--- src/rtl/mem_pkg.sv ---
// Shared encodings for the load/store data-port path.
// Op and size codes, FSM states and the alignment check.
package mem_pkg;

    typedef enum logic [1:0] {
        MEM_DISABLE   = 2'b00,
        MEM_READ_SEXT = 2'b01,
        MEM_READ_ZEXT = 2'b10,
        MEM_WRITE     = 2'b11
    } mem_op_e;

    typedef enum logic [1:0] {
        SZ_BYTE = 2'b00,
        SZ_HALF = 2'b01,
        SZ_WORD = 2'b10
    } mem_size_e;

    localparam logic [1:0] ST_IDLE    = 2'd0;
    localparam logic [1:0] ST_ISSUE   = 2'd1;
    localparam logic [1:0] ST_WAIT_RD = 2'd2;
    localparam logic [1:0] ST_DONE    = 2'd3;

    // Size code 2'b11 is handled as a word everywhere.
    function automatic logic misaligned(
        input logic [1:0] size,
        input logic [1:0] lo
    );
        logic isHalf;
        isHalf = (size == SZ_HALF);
        if (size == SZ_BYTE) return 1'b0;
        if (isHalf)          return lo[0];
        return (lo != 2'b00);
    endfunction

endpackage

--- src/rtl/mem_access_unit_if.sv ---
// Request/response and RAM port-B signal bundle.
// slave = the access unit, master = pipeline plus RAM side.
interface mem_access_unit_if #(
    parameter int ADDR_W = 32
);
    logic              req_valid;
    logic              req_ready;
    logic [1:0]        req_op;
    logic [1:0]        req_size;
    logic [ADDR_W-1:0] req_addr;
    logic [31:0]       req_wdata;
    logic              resp_valid;
    logic [31:0]       resp_data;
    logic              resp_err;
    logic              ram_en;
    logic [3:0]        ram_we;
    logic [ADDR_W-1:0] ram_addr;
    logic [31:0]       ram_wdata;
    logic [31:0]       ram_rdata;
    logic              ram_read_valid;
    logic              ram_not_ready;

    modport slave (
        input  req_valid, req_op, req_size, req_addr, req_wdata,
        input  ram_rdata, ram_read_valid, ram_not_ready,
        output req_ready, resp_valid, resp_data, resp_err,
        output ram_en, ram_we, ram_addr, ram_wdata
    );

    modport master (
        output req_valid, req_op, req_size, req_addr, req_wdata,
        output ram_rdata, ram_read_valid, ram_not_ready,
        input  req_ready, resp_valid, resp_data, resp_err,
        input  ram_en, ram_we, ram_addr, ram_wdata
    );
endinterface

--- src/rtl/mem_access_unit_lane.sv ---
// mem_lane_align: byte-lane mask, store replication and load
// extract/extend for a 32-bit word port.
module mem_lane_align
    import mem_pkg::*;
(
    input  logic [1:0]  size,
    input  logic [1:0]  addrLo,
    input  logic        sext,
    input  logic [31:0] wdata,
    input  logic [31:0] rdata,
    output logic [3:0]  byteEn,
    output logic [31:0] wdataAl,
    output logic [31:0] rdataExt
);
    logic [7:0]  b8;
    logic [15:0] h16;

    always_comb begin
        byteEn   = 4'b1111;
        wdataAl  = wdata;
        rdataExt = rdata;
        b8       = rdata[{addrLo, 3'b000} +: 8];
        h16      = rdata[{addrLo[1], 4'b0000} +: 16];
        unique case (1'b1)
            (size == SZ_BYTE): begin
                byteEn   = 4'b0001 << addrLo;
                wdataAl  = {4{wdata[7:0]}};
                rdataExt = {{24{sext & b8[7]}}, b8};
            end
            (size == SZ_HALF): begin
                byteEn   = addrLo[1] ? 4'b1100 : 4'b0011;
                wdataAl  = {2{wdata[15:0]}};
                rdataExt = {{16{sext & h16[15]}}, h16};
            end
            default: ;
        endcase
    end
endmodule

--- src/rtl/mem_access_unit.sv ---
// Load/store initiator for RAM port B: FSM, request capture, timeout.
// Define MEM_MISALIGN_TRAP_EN to error misaligned half/word accesses.
module mem_access_unit
    import mem_pkg::*;
#(
    parameter int TIMEOUT_CYCLES = 16,
    parameter int ADDR_W         = 32
) (
    input logic               clk,
    input logic               reset,
    mem_access_unit_if.slave bus
);
    localparam int TW = $clog2(TIMEOUT_CYCLES);
    localparam logic [TW-1:0] TLAST = TW'(TIMEOUT_CYCLES - 1);

    logic [1:0]        state;
    logic [1:0]        opQ;
    logic [1:0]        sizeQ;
    logic [1:0]        loQ;
    logic [TW-1:0]     timer;
    logic              ramEn;
    logic [3:0]        ramWe;
    logic [ADDR_W-1:0] ramAddr;
    logic [31:0]       ramWdata;
    logic              respValid;
    logic              respErr;
    logic [31:0]       respData;

    logic        accept;
    logic        isIdle;
    logic        trap;
    logic [1:0]  alSize;
    logic [1:0]  alLo;
    logic [3:0]  laneEn;
    logic [31:0] laneWd;
    logic [31:0] laneRd;

    assign isIdle = (state == ST_IDLE);
    assign bus.req_ready = isIdle && !bus.ram_not_ready && !reset;
    assign accept = bus.req_valid && bus.req_ready;

`ifdef MEM_MISALIGN_TRAP_EN
    assign trap = misaligned(bus.req_size, bus.req_addr[1:0]);
`else
    assign trap = 1'b0;
`endif

    // Store lanes come from the live request, load lanes from the capture.
    assign alSize = isIdle ? bus.req_size : sizeQ;
    assign alLo   = isIdle ? bus.req_addr[1:0] : loQ;

    mem_lane_align u_lane (
        .size    (alSize),
        .addrLo  (alLo),
        .sext    (opQ == MEM_READ_SEXT),
        .wdata   (bus.req_wdata),
        .rdata   (bus.ram_rdata),
        .byteEn  (laneEn),
        .wdataAl (laneWd),
        .rdataExt(laneRd)
    );

    always_ff @(posedge clk) begin
        if (reset) begin
            state     <= ST_IDLE;
            opQ       <= MEM_DISABLE;
            sizeQ     <= SZ_BYTE;
            loQ       <= '0;
            timer     <= '0;
            ramEn     <= 1'b0;
            ramWe     <= '0;
            ramAddr   <= '0;
            ramWdata  <= '0;
            respValid <= 1'b0;
            respErr   <= 1'b0;
            respData  <= '0;
        end else begin
            ramEn     <= 1'b0;
            ramWe     <= '0;
            respValid <= 1'b0;
            respErr   <= 1'b0;
            respData  <= '0;
            unique case (state)
                ST_IDLE: if (accept) begin
                    opQ   <= bus.req_op;
                    sizeQ <= bus.req_size;
                    loQ   <= bus.req_addr[1:0];
                    if (bus.req_op == MEM_DISABLE) begin
                        state     <= ST_DONE;
                        respValid <= 1'b1;
                    end else if (trap) begin
                        state     <= ST_DONE;
                        respValid <= 1'b1;
                        respErr   <= 1'b1;
                    end else begin
                        state   <= ST_ISSUE;
                        ramEn   <= 1'b1;
                        ramAddr <= {bus.req_addr[ADDR_W-1:2], 2'b00};
                        if (bus.req_op == MEM_WRITE) begin
                            ramWe    <= laneEn;
                            ramWdata <= laneWd;
                        end else begin
                            ramWdata <= '0;
                        end
                    end
                end
                ST_ISSUE: begin
                    timer <= '0;
                    if (opQ == MEM_WRITE) begin
                        state     <= ST_DONE;
                        respValid <= 1'b1;
                    end else begin
                        state <= ST_WAIT_RD;
                    end
                end
                ST_WAIT_RD: begin
                    timer <= timer + 1'b1;
                    if (bus.ram_read_valid) begin
                        state     <= ST_DONE;
                        respValid <= 1'b1;
                        respData  <= laneRd;
                    end else if (timer == TLAST) begin
                        state     <= ST_DONE;
                        respValid <= 1'b1;
                        respErr   <= 1'b1;
                    end
                end
                default: state <= ST_IDLE;
            endcase
        end
    end

    assign bus.ram_en     = ramEn;
    assign bus.ram_we     = ramWe;
    assign bus.ram_addr   = ramAddr;
    assign bus.ram_wdata  = ramWdata;
    assign bus.resp_valid = respValid;
    assign bus.resp_err   = respErr;
    assign bus.resp_data  = respData;
endmodule

--- src/flat_wrapper.sv ---
// flat-port wrapper written by rule: the top's interface ports become plain ports
module mem_access_unit_flat import mem_pkg::*;
#(
    parameter int TIMEOUT_CYCLES = 16,
    parameter int ADDR_W         = 32
)
  (clk, reset, bus_req_valid, bus_req_op, bus_req_size, bus_req_addr, bus_req_wdata, bus_ram_rdata, bus_ram_read_valid, bus_ram_not_ready, bus_req_ready, bus_resp_valid, bus_resp_data, bus_resp_err, bus_ram_en, bus_ram_we, bus_ram_addr, bus_ram_wdata);
  mem_access_unit_if #(.ADDR_W(ADDR_W)) bus_i ();
  input logic clk;
  input logic reset;
  input wire logic [$bits(bus_i.req_valid)-1:0] bus_req_valid;
  input wire logic [$bits(bus_i.req_op)-1:0] bus_req_op;
  input wire logic [$bits(bus_i.req_size)-1:0] bus_req_size;
  input wire logic [$bits(bus_i.req_addr)-1:0] bus_req_addr;
  input wire logic [$bits(bus_i.req_wdata)-1:0] bus_req_wdata;
  input wire logic [$bits(bus_i.ram_rdata)-1:0] bus_ram_rdata;
  input wire logic [$bits(bus_i.ram_read_valid)-1:0] bus_ram_read_valid;
  input wire logic [$bits(bus_i.ram_not_ready)-1:0] bus_ram_not_ready;
  output wire logic [$bits(bus_i.req_ready)-1:0] bus_req_ready;
  output wire logic [$bits(bus_i.resp_valid)-1:0] bus_resp_valid;
  output wire logic [$bits(bus_i.resp_data)-1:0] bus_resp_data;
  output wire logic [$bits(bus_i.resp_err)-1:0] bus_resp_err;
  output wire logic [$bits(bus_i.ram_en)-1:0] bus_ram_en;
  output wire logic [$bits(bus_i.ram_we)-1:0] bus_ram_we;
  output wire logic [$bits(bus_i.ram_addr)-1:0] bus_ram_addr;
  output wire logic [$bits(bus_i.ram_wdata)-1:0] bus_ram_wdata;
  assign bus_i.req_valid = bus_req_valid;
  assign bus_i.req_op = bus_req_op;
  assign bus_i.req_size = bus_req_size;
  assign bus_i.req_addr = bus_req_addr;
  assign bus_i.req_wdata = bus_req_wdata;
  assign bus_i.ram_rdata = bus_ram_rdata;
  assign bus_i.ram_read_valid = bus_ram_read_valid;
  assign bus_i.ram_not_ready = bus_ram_not_ready;
  assign bus_req_ready = bus_i.req_ready;
  assign bus_resp_valid = bus_i.resp_valid;
  assign bus_resp_data = bus_i.resp_data;
  assign bus_resp_err = bus_i.resp_err;
  assign bus_ram_en = bus_i.ram_en;
  assign bus_ram_we = bus_i.ram_we;
  assign bus_ram_addr = bus_i.ram_addr;
  assign bus_ram_wdata = bus_i.ram_wdata;
  mem_access_unit #(.TIMEOUT_CYCLES(TIMEOUT_CYCLES), .ADDR_W(ADDR_W)) u_core (.clk(clk), .reset(reset), .bus(bus_i));
endmodule
--- config.mk ---
export PLATFORM = asap7
export DESIGN_NAME = mem_access_unit_flat
export DESIGN_NICKNAME = d
export VERILOG_FILES = /design/src/rtl/mem_pkg.sv /design/src/rtl/mem_access_unit_if.sv /design/src/rtl/mem_access_unit_lane.sv /design/src/rtl/mem_access_unit.sv /design/src/flat_wrapper.sv
export SDC_FILE = /design/constraint.sdc
export NUM_CORES = 1
export LEC_CHECK = 0
export ABC_AREA = 1
export BUFFER_PORTS_ARGS = -buffer_cell BUFx2_ASAP7_75t_R
export CORE_MARGIN = 1.2
export CORE_UTILIZATION = 45
export CORNER = WC
export CTS_BUF_LIST = BUFx4_ASAP7_75t_R BUFx8_ASAP7_75t_R
export DETAILED_ROUTE_END_ITERATION = 6
export PLACE_DENSITY = 0.7
export SLEW_MARGIN = 15
export SYNTH_ARGS = -nofsm -noshare
export SYNTH_HDL_FRONTEND = slang
export SYNTH_HIERARCHICAL = 1
export SYNTH_MINIMUM_KEEP_SIZE = 0
export SYNTH_SLANG_ARGS = --single-unit
--- constraint.sdc ---
# times in ps, capacitances in fF
create_clock -name clk -period 490 [get_ports clk]
set_input_delay 24.5 -clock clk [delete_from_list [all_inputs] [get_ports clk]]
set_output_delay 24.5 -clock clk [all_outputs]
set_load 10 [all_outputs]
* Word-level counts from Yosys, hierarchy flattened *
Index checks and enable logic that the tools add are counted.

cells by class
  bitwise gates (word level) = 8
  $lt $le $gt $ge = 0
  reductions and logical operators = 16
  $add $sub $neg = 1
  multipliers = 0
  divide/modulo/power cells = 0
  multiplexer cells = 21
  shift operators = 3
  equality and inequality tests = 9

operators with widths
  cell                   number
  $pmux W32 S2           2
  $mux W32               1
  $shiftx A32 B6 Y16     1
  $shiftx A32 B6 Y8      1
  $pmux W4 S2            2
  $mux W2                6
  $reduce_or A3 Y1       3
  $mux W1                7
  $eq A2 B1 Y1 const B   3
  $eq A2 B2 Y1 const B   3
  $logic_not A2 Y1       3
  $not A1 Y1             6
  $pmux W2 S3            1
  $reduce_or A5 Y1       1
  $add A4 B1 Y4 const B  1
  $eq A4 B4 Y1 const B   1
  $mux W4                1
  $reduce_and A2 Y1      2
  $shl A1 B2 Y4 const A  1
  $logic_and A1 B1 Y1    3
  $ne A3 B2 Y1 const B   1
  $pmux W1 S3            1
  $reduce_and A3 Y1      1
  $and A1 B1 Y1          2
  other kinds (3)        4

word-level totals
  bits in writable memories = 0
  bits in registers = 113
  bits of input ports = 105
  latch bits = 0
  memories = 0
  output and inout port bits = 104
  bits in read-only memories = 0
  word-level logic and storage cells = 70

* Depth between registers and ports, before layout *
Gate-level depths: netlist of the first run.

  depth in word-level cells = 6
  depth in mapped cells = 12
  gate-level depth less buffers = 10

* Modules after synthesis *
Netlist of the first run, hierarchy kept.

by module, submodules not included
  module           instances  cells each  sequential area each (um2)  area an instance (um2)
  mem_access_unit  1          592         32.951                      79.621
  mem_lane_align   1          188         0.000                       18.823

* Least setup slack after synthesis of the first run *
OpenSTA, ideal clock, no wires.

  path kind = reg2reg
  start point = register u_core.state[1]
  end point = register u_core.ramWdata[10] (netlist: u_core/bus.ram_wdata[10])
  path buffers = 2
  data arrival time = 537.0 ps
  slack = -76.9 ps
  clock period less this slack = 566.9 ps
  required time = 460.1 ps
  cell stages (with the launch flop) = 13
  setup time = 29.9 ps
  cells stage by stage = DFFHQNx1 NAND2x2 INVx3 NOR2x1 AO21x1 BUFx12f NOR2x2 BUFx3 INVx1 AO21x1 AND3x1 NAND3x1 AOI21x1

on the way
  longest elaborated chain between the ends = 5
  elaborated cells between the ends (all ways) = 10
  classes of those cells = 1 x eq/ne; 3 x mux; 6 x reduce/logical

RTL lines
  item                                                     RTL line                                                source
  start: declaration                                       mem_access_unit.sv:16                                   logic [1:0] state;
  start signal: assignment                                 mem_access_unit.sv:65                                   state <= ST_IDLE;
  start signal: assignment                                 mem_access_unit.sv:89                                   state <= ST_DONE;
  start signal: assignment                                 mem_access_unit.sv:92                                   state <= ST_DONE;
  $logic_not A2 Y1 *                                       mem_access_unit.sv:38                                   assign isIdle = (state == ST_IDLE);
  $mux W2 *                                                mem_access_unit.sv:49                                   assign alSize = isIdle ? bus.req_size : sizeQ;
  via u_core.alSize[1]                                     mem_access_unit.sv:32                                   logic [1:0] alSize;
  $eq A2 B1 Y1 / $logic_not A2 Y1 (equally long branches)  mem_access_unit_lane.sv:30, mem_access_unit_lane.sv:25
  $pmux W32 S2 *                                           mem_access_unit_lane.sv:24                              unique case (1'b1)
  via u_core.laneWd[10]                                    mem_access_unit.sv:35                                   logic [31:0] laneWd;
  $mux W32 *                                               mem_access_unit.sv:99                                   if (bus.req_op == MEM_WRITE) begin
  end signal: assignment                                   mem_access_unit.sv:101                                  ramWdata <= laneWd;
  end: declaration                                         mem_access_unit.sv:24                                   logic [31:0] ramWdata;

Mark *: on every way through the listed nets, which the timed path passes. The rest lies on a longest branch.
A chain may end at the register's enable or synchronous reset.

* Worst setup path after layout of the first run *
  start point = register u_core.state[1]
  end point = register u_core.ramWdata[24] (netlist: u_core/bus.ram_wdata[24])

The elaborated chain is that of the path after synthesis.

==> qor.csv, run 1 <==
metric;value;unit
status;completed;
count leader, synth;INVx1;
Chip Height;17.2;µm
Post-DP Area;113;µm²
GR Util All Layers;9.91;%
Setup-failing EPs final;0;
Synth cell types;33;
Final nets;1249;
min cycle time layout;478;ps
max-cap violation count;0;
initial cell density of the core;45.8;%
IO Port Bufs;206;
worst path cell trace;NAND2x2, INVx4, NOR2x1, AO21x2, NOR2x1, AND2x2, AO221x1, AND3x1, NAND3x1, AOI21x1;
final slew viol count;0;
die area;295;µm²
Worst-Skew Late Latency;114;ps
area occupied by multi-input gates;53.6;µm²
Design Area, Final;131;µm²
total grt overflow;0;
top cells by area, synth;DFFHQNx1 (33%), OAI21x1 (12%), NAND3x1 (11%);
CTS tree;done;
f_max;2090;MHz
family with the most delay on the worst path;simple AND/OR/NAND/NOR gates;
slowest cell on the critical path;DFFHQNx1;
drt pass-1 iters;4;
#FFs+latches synth;113;
largest buffer count on any clock path;2;
Layout area overhead;32.9;%
Rows;54;
initial DRC count;119;
CP Capture Type;register;
Netlist Area Pre-Place;98.4;µm²
Cells after Synth;780;
peak per-stage delay on the critical path;93;ps
wire per inst;1.98;µm
I/O pin cnt;209;
Avg Inst Size Synth;0.126;µm²
RSZ-0062 raised after global routing;true;
CP Class;reg -> reg;
largest net degree at the start of global routing;65;
root buf cell;BUFx4;
worst hold start;bus_ram_rdata[5];
vias in the first global route;7696;
Via-to-Cell Ratio;6.47;
post-route antenna net violation count;0;
Clock Skew;8.69;ps
cell leakage power;1630;nW
most common library cells after synthesis;INVx1 (117), DFFHQNx1 (113), OAI21x1 (99);
hold path depth;5;
Main synth FF type;DFFHQNx1;
Int Pwr;419;µW
Clk pwr share;32.4;%
routability congestion estimate;0.591;
reg2reg start;u_core/state[1];
Final Hold Viols;0;
Comb pwr share;31.5;%
CP bufs+invs;1;
Yosys warnings;34;
DR WL M4;232;µm
Psw;211;µW
min-delay worst type;in -> reg;
largest area contributor in the netlist;DFFHQNx1;
PD cells;4830;nW/µm²
Inserted Clock Buffers;17;
Core Region;215;µm²
Worst-Margin Slew;269;ps
clock-pin slew on the worst setup and hold paths;23;ps
Worst R2R Setup Slack;12;ps
register area;33.0;µm²
sequential area share after synthesis;33.5;%
Synth async-reset ratio;0;%
Worst EP required;572;ps
WL M2;957;µm
worst r2r dst;u_core/bus.ram_wdata[24];
Vias;8180;
hold endpoint;u_core/bus.resp_data[5];
reg2reg path depth;10;
# fillers;1121;
setup slack after layout;12.3;ps
# diodes;0;
startpoint type of the worst setup path;register;
drc violations;0;
dpl hpwl;1.69;mm
M3 routed WL;1.17;mm
pre-CTS setup slack;7.87;ps
routed wire length;2.50;mm
CP arrival;559;ps
Net Sw Frac;33.4;%
relative slew slack;15.9;%
Worst Path Max Fanout;10;
Seq pwr share;36.1;%
first-pass GRT wire length;3.82;mm
H-Tree Depth;4;
Period Utilization, post-route;97.5;%
Clock Sinks;113;
layout cell share with drive strength beyond 1;45.0;%
Die Width;17.2;µm
Worst VDD drop;1.70;mV
Yosys top cell area share;33.5;%
Total Power;632;µW
Most common cell on crit path;NOR2x1;
-- state kept, by name, indices dropped and copies added (netlist names) --
register,count
u_core/bus.resp_valid,1
u_core/bus.resp_err,1
u_core/sizeQ,2
u_core/loQ,2
u_core/bus.ram_wdata,32
u_core/timer,4
u_core/bus.ram_addr,30
u_core/bus.ram_en,1
u_core/bus.resp_data,32
u_core/state,2
u_core/opQ,2
u_core/bus.ram_we,4
-- kinds of logic (layout without fill, tap and decap cells) --
group	Yosys count	in the layout	synth area share, %
compound gates	223	223	26.4
buf+inv	195	569	12.2
flops	113	113	33.5
other cells	1	2	0.0444
simple gates	248	249	27.9
-- area by class of cell --
class                   instances  area share [%]
clock buffers                  21            2.75
clock inverters                10           0.546
inverters                     122            4.24
multi-input cells             472            41.0
flip-flops and latches        113            25.2
well taps                     108            2.41
tie cells                       2          0.0669
repair buffers                416            23.8
-- layout by cell type (no fill, tap or decap), drive strengths merged, types with 8 or more instances in the layout --
master / synthesis / final
DFFHQN: 113 / 113
AO221: 8 / 8
NOR2: 26 / 27
BUF: 73 / 437
INV: 122 / 132
AOI22: 8 / 8
AO21: 28 / 28
NAND3: 70 / 70
OAI21: 99 / 99
AOI21: 73 / 73
AND3: 51 / 51
NAND2: 41 / 41
AND2: 51 / 51
-- timing repair --
item | in CTS | in global routing
resized for setup | 0 | 3
hold buffers | 150 | 26
setup buffers | 0 | 3
hold endpoints to repair | 84 | 29
setup endpoints to repair | 0 | 39
-- worst max path at each step --
stage | startpoint | to | slack (ps) | cells after the start
floorplan | u_core/state[1] | u_core/bus.ram_wdata[30] | -43 | 12
global placement | u_core/state[0] | u_core/bus.resp_data[7] | 11 | 9
detailed placement | u_core/state[0] | u_core/bus.resp_data[7] | 8 | 9
CTS | u_core/state[0] | u_core/bus.resp_data[7] | 5 | 9
global route | u_core/state[0] | u_core/bus.resp_data[14] | -3 | 10
finish | u_core/state[1] | u_core/bus.ram_wdata[24] | 12 | 10
-- through the flow --
step,util [%],TNS (ps),cells,hold WS [ps]
after floorplan,-,-1025,781,36.7
after global placement,52.7,0,1053,69.6
after detailed placement,52.7,0,1053,70.0
after CTS,59.8,0,1234,0.153
after global routing,60.8,-7.86,1264,-0.283
final,60.8,0,1264,6.92
-- worst register-to-register path, stage by stage (launching register included) --
cell	delay, ps
DFFHQNx1	93
NAND2x2	25
INVx4	29
NOR2x1	21
AO21x2	62
NOR2x1	56
AND2x2	45
AO221x1	30
AND3x1	44
NAND3x1	20
AOI21x1	20
-- layer usage --
metal / global-route usage, % / part of all wire [%]
M7: 0 / 0
M6: 0 / 0
M5: 4.49 / 6.0
M4: 3.31 / 9.3
M3: 18.4 / 47
M2: 22.5 / 38
-- power groups by stage --
stage / clock (mW) / combinational, mW / sequential (mW)
detailed placement: 0 / 0.177 / 0.236
CTS: 0.207 / 0.192 / 0.228
global placement: 0 / 0.176 / 0.236
finish: 0.205 / 0.199 / 0.228
global route: 0.215 / 0.208 / 0.228
floorplan: 0 / 0.150 / 0.236
Power figures use the tool's default switching activity.
==> run 2, diff against run 1 <==
--- a/config.mk
+++ b/config.mk
@@ -12,7 +12,7 @@
 export CORNER = WC
 export CTS_BUF_LIST = BUFx4_ASAP7_75t_R BUFx8_ASAP7_75t_R
 export DETAILED_ROUTE_END_ITERATION = 6
-export PLACE_DENSITY = 0.7
+export PLACE_DENSITY_LB_ADDON = 0.05
 export SLEW_MARGIN = 15
 export SYNTH_ARGS = -nofsm -noshare
 export SYNTH_HDL_FRONTEND = slang
==> run 2 against run 1 <==
Against the previous run:
- core utilization down 0.22 points
- critical path depth stayed put
- global-route usage increased by 0.34 points
- non-clock buffer count down 4
- hold slack worse by 1.6 ps
- power decreased by 1.1%
- critical endpoint is now u_core/bus.ram_wdata[16]
- largest cell class unchanged
- largest power group unchanged
==> qor.csv, run 2 (same netlist as run 1, synthesis figures left out) <==
metric;value;unit;change
status;completed;;
clock-pin slew on the worst setup and hold paths;23;ps;about the same
initial cell density of the core;45.8;%;unchanged
largest buffer count on any clock path;2;;unchanged
Worst R2R Setup Slack;16;ps;+4 ps
vias in the first global route;8039;;+4.5%
PD cells;4800;nW/µm²;-0.76%
final non-filler cell total;1260;;-0.32%
worst r2r dst;u_core/bus.ram_wdata[16];;
RSZ-0062 raised after global routing;false;;
relative slew slack;27.4;%;+11 points
Worst-Margin Slew;232;ps;-36.6 ps
Die Width;17.2;µm;unchanged
# fillers;1186;;+5.8%
post-route antenna net violation count;0;;unchanged
Final nets;1244;;-0.40%
Setup-failing EPs final;0;;unchanged
drc violations;0;;unchanged
H-Tree Depth;4;;unchanged
Core Region;215;µm²;unchanged
Clock Skew;7.16;ps;-1.53 ps
Final Hold Viols;0;;unchanged
drt pass-1 iters;4;;unchanged
max-cap violation count;0;;unchanged
Worst EP required;573;ps;about the same
startpoint type of the worst setup path;register;;
min cycle time layout;474;ps;-3.64 ps
Via-to-Cell Ratio;6.42;;-0.80%
setup slack after layout;16.0;ps;+3.64 ps
commonest non-fill, non-tap cell in the layout;BUFx2;;
Worst VDD drop;1.97;mV;+16%
first-pass GRT wire length;3.97;mm;+4.1%
routed wire length;2.51;mm;about the same
hold endpoint;u_core/bus.ram_addr[24];;
Total Power;625;µW;-1.1%
min-delay worst type;in -> reg;;
die area;295;µm²;unchanged
Worst-Skew Late Latency;113;ps;-2 ps
total grt overflow;0;;unchanged
CTS tree;done;;
GR Util All Layers;10.2;%;+0.34 points
final slew viol count;0;;unchanged
CP Class;reg -> reg;;
I/O pin cnt;209;;unchanged
Rows;54;;unchanged
Chip Height;17.2;µm;unchanged
wire per inst;1.99;µm;+0.40%
Setup TNS;0;ps;unchanged
IO Port Bufs;206;;unchanged
dpl hpwl;1.75;mm;+3.6%
most frequent cells in the layout;BUFx2 (397), INVx1 (114), DFFHQNx1 (113);;
reg2reg start;u_core/state[0];;
f_max;2110;MHz;+0.77%
root buf cell;BUFx4;;
reg2reg path depth;10;;unchanged
Worst Path Max Fanout;16;;+6
cell leakage power;1620;nW;-1.0%
CP arrival;557;ps;-2 ps
final core utilization;60.6;%;-0.22 points
Vias;8089;;-1.1%
hold path depth;5;;unchanged
# diodes;0;;unchanged
Inst Count DP;1052;;-0.095%
initial DRC count;137;;+15%
pre-CTS setup slack;-12.2;ps;-20.1 ps
Clock Sinks;113;;unchanged
CP Capture Type;register;;
Layout area overhead;32.4;%;
routability congestion estimate;0.589;;-0.39%
Inserted Clock Buffers;17;;unchanged
Period Utilization, post-route;96.7;%;-0.74 points
worst hold start;bus_req_addr[24];;
layout cell share with drive strength beyond 1;45.0;%;about the same
largest net degree at the start of global routing;65;;unchanged
[run 2: cell count changes in the layout (fill, tap and decap cells not counted), sizes merged]
cell and change:
BUF -6, CKINVDC +1, INV +2, NOR2 -1
[run 2: cell type report]
type | instances | area (µm²) | share of cell area (%)
Clock inverter | 13 | 1.27 | 0.973
Tap cell | 108 | 3.15 | 2.42
Multi-Input combinational cell | 471 | 53.5 | 41.1
Clock buffer | 19 | 3.11 | 2.38
Inverter | 122 | 5.54 | 4.25
Timing Repair Buffer | 412 | 30.7 | 23.5
Tie cell | 2 | 0.0875 | 0.0671
Sequential cell | 113 | 33.0 | 25.3
[run 2: through the flow]
step	hold slack (ps)	cell area [µm²]
after floorplan	36.7	98.7
after global placement	67.4	113
final	5.35	130
after CTS	0.0580	129
after detailed placement	67.4	113
after global routing	0.0459	130
[run 2: worst max-delay path by stage]
| stage | from | to | slack [ps] | cells after the start |
|---|---|---|---|---|
| after floorplan | u_core/state[1] | u_core/bus.ram_wdata[30] | -43 | 12 |
| after global placement | u_core/state[0] | u_core/bus.resp_data[7] | -3 | 9 |
| after detailed placement | u_core/state[0] | u_core/bus.resp_data[7] | -12 | 9 |
| after CTS | u_core/state[0] | u_core/bus.ram_wdata[23] | 15 | 10 |
| after global routing | u_core/state[0] | u_core/bus.ram_wdata[23] | 0.2 | 10 |
| final | u_core/state[0] | u_core/bus.ram_wdata[16] | 16 | 10 |
[run 2: repair_timing]
item | CTS | global route
endpoints found under the hold margin | 85 | 16
gates resized for setup | 1 | 2
setup buffers | 0 | 1
endpoints found under the setup margin | 8 | 21
pin swaps | 0 | 1
hold buffers | 158 | 17
[run 2: routing by layer]
metal | vias up | track usage, % | routed length (µm)
M1 | 3256 | - | -
M2 | 4242 | 23.0 | 992
M3 | 454 | 20.0 | 1180
M4 | 137 | 3.48 | 205
M5 | 0 | 3.58 | 128
M6 | 0 | 0 | 0
M7 | - | 0 | 0
[run 2: worst max-delay path: stages (launching register included)]
cell and delay, ps:
DFFHQNx1 92, NAND2x2 35, INVx4 25, NOR2x1 18, AO21x2 48, BUFx2 70
AND2x2 42, AO21x1 23, AND3x1 42, NAND3x1 22, AOI21x1 23
[run 2: where the power goes]
| part | switching (mW) | internal, mW | total [mW] |
|---|---|---|---|
| clock | 0.0948 | 0.104 | 0.199 |
| combinational | 0.120 | 0.0764 | 0.198 |
| sequential | 0.00266 | 0.225 | 0.228 |
| total | 0.217 | 0.406 | 0.625 |
==> run 3, diff against run 2 <==
==> constraint.sdc (replaced) <==
# times in ps, capacitances in fF
create_clock -name clk -period 611 [get_ports clk]
set_input_delay 30.55 -clock clk [delete_from_list [all_inputs] [get_ports clk]]
set_output_delay 30.55 -clock clk [all_outputs]
set_load 10 [all_outputs]
==> run 3 against run 2 <==
Against the previous run:
- cell count shrank 4.4%
- routed wire length shrank 4.6%
- clock-buffer cell count is the same
- die area is the same
- setup slack gained 14 ps
- clock power shrank 19%
- largest power group unchanged
- largest cell class unchanged
- combinational power shrank 23%
- hold slack gained 1.4 ps
- first-iteration DRC count grew 36%
- core utilization shrank 2.0 points
- non-clock buffer count shrank 54
- sequential share of layout area grew 0.88 points
- critical path type unchanged
==> qor.csv, run 3 (same netlist as run 1, synthesis figures left out) <==
metric;value;unit;change
CP Capture Type;register;;
min cycle time layout;581;ps;+107 ps
reg2reg start;u_core/state[0];;
Worst Path Max Fanout;21;;+5
hold slack final;6.77;ps;+1.43 ps
RSZ-0062 raised after global routing;false;;
Clock Skew;7.86;ps;+0.694 ps
post-route antenna net violation count;0;;unchanged
die area;295;µm²;unchanged
drc violations;0;;unchanged
Final nets;1190;;-4.3%
commonest non-fill, non-tap cell in the layout;BUFx2;;
Inserted Clock Buffers;17;;unchanged
CTS tree;done;;
layout cell share with drive strength beyond 1;42.0;%;-2.9 points
wire per inst;1.98;µm;-0.23%
final slew viol count;0;;unchanged
Setup TNS;0;ps;unchanged
first-pass GRT wire length;3.81;mm;-4.1%
vias in the first global route;7742;;-3.7%
routed wire length;2.39;mm;-4.6%
Worst EP required;696;ps;+123 ps
Worst-Margin Slew;256;ps;+23.9 ps
Final Hold Viols;0;;unchanged
area occupied by multi-input gates;53.5;µm²;about the same
IO Port Bufs;206;;unchanged
# fillers;1213;;+2.3%
PD cells;3950;nW/µm²;-18%
max-cap violation count;0;;unchanged
drt pass-1 iters;4;;unchanged
CP Class;reg -> reg;;
Worst VDD drop;1.62;mV;-18%
CP arrival;665;ps;+108 ps
Worst-Skew Late Latency;113;ps;about the same
clock-pin slew on the worst setup and hold paths;25;ps;+2 ps
largest buffer count on any clock path;2;;unchanged
I/O pin cnt;209;;unchanged
final non-filler cell total;1205;;-4.4%
pre-CTS setup slack;0.111;ps;+12.3 ps
most frequent cells in the layout;BUFx2 (350), INVx1 (115), DFFHQNx1 (113);;
relative slew slack;19.9;%;-7.5 points
root buf cell;BUFx4;;
Layout area overhead;27.9;%;
routability congestion estimate;0.543;;-7.8%
Clock Sinks;113;;unchanged
# diodes;0;;unchanged
total grt overflow;0;;unchanged
f_max;1720;MHz;-18%
initial cell density of the core;45.8;%;unchanged
Via-to-Cell Ratio;6.43;;+0.13%
H-Tree Depth;4;;unchanged
register area;33.0;µm²;unchanged
initial DRC count;187;;+36%
Rows;54;;unchanged
Core Region;215;µm²;unchanged
largest net degree at the start of global routing;65;;unchanged
Crit. Startpoint;u_core/state[0];;
Inst Count DP;1038;;-1.3%
setup slack after layout;30.4;ps;+14.5 ps
cell leakage power;1550;nW;-4.0%
Die Width;17.2;µm;unchanged
startpoint type of the worst setup path;register;;
GR Util All Layers;9.85;%;-0.39 points
dpl hpwl;1.73;mm;-1.5%
final core utilization;58.6;%;-2.0 points
Vias;7746;;-4.2%
worst hold start;bus_ram_rdata[18];;
Chip Height;17.2;µm;unchanged
Period Utilization, post-route;95.0;%;-1.7 points
Setup-failing EPs final;0;;unchanged
status;completed;;
min-delay worst type;in -> reg;;
==> run 3: cell types whose count changed in the layout (fill, tap and decap cells not counted), sizes merged <==
| cell | previous run | this run |
|---|---|---|
| BUF | 431 | 377 |
| CKINVDC | 1 | 0 |
==> run 3: area by class of cell <==
cell class | count | share of cell area [%]
clock buffer | 19 | 2.52
tap | 108 | 2.50
clock inverter | 12 | 0.834
tie | 2 | 0.0695
timing repair buffer | 358 | 21.0
multi-input combinational | 471 | 42.5
sequential | 113 | 26.2
inverter | 122 | 4.38
==> run 3: critical path: stages (launching register included) <==
cell      delay, ps
DFFHQNx1        102
NAND2x2          48
INVx3            40
NOR2x1           21
AO21x2           74
NOR2x2           64
INVx1            65
AO21x1           47
AND3x1           42
NAND3x1          20
AOI21x1          23
==> run 3: power by group <==
group	switching, mW	total, mW	internal, mW
clock	0.0756	0.162	0.0860
sequential	0.00223	0.183	0.181
combinational	0.0945	0.153	0.0572
total	0.172	0.498	0.324
==> run 3: worst paths after layout <==
kind                              endpoint  slack, ps  cells after the start
hold reg to reg              u_core/opQ[0]         90                      1
hold / removal    u_core/bus.resp_data[18]          7                      5
setup / recovery  u_core/bus.ram_wdata[13]         30                     10
setup reg to reg  u_core/bus.ram_wdata[13]         30                     10
==> run 3: routing by layer <==
layer  wire [µm]  vias to the layer above  track usage (%)
M2           929                     4022             21.7
M7             0                        -                0
M1             -                     3147                -
M4           183                      128             2.98
M3          1170                      449             19.9
M5           111                        0             3.40
M6             0                        0                0
==> run 3: what timing repair did <==
action,in CTS,in global routing
setup buffers,2,0
hold buffers,133,1
gates resized for setup,0,2
endpoints found under the setup margin,16,9
endpoints found under the hold margin,94,1
==> run 3: through the flow <==
stage,total power [mW],area (µm²)
final,0.498,126
after global routing,0.513,126
after global placement,0.325,112
after CTS,0.499,126
after detailed placement,0.326,112
after floorplan,0.308,98.5
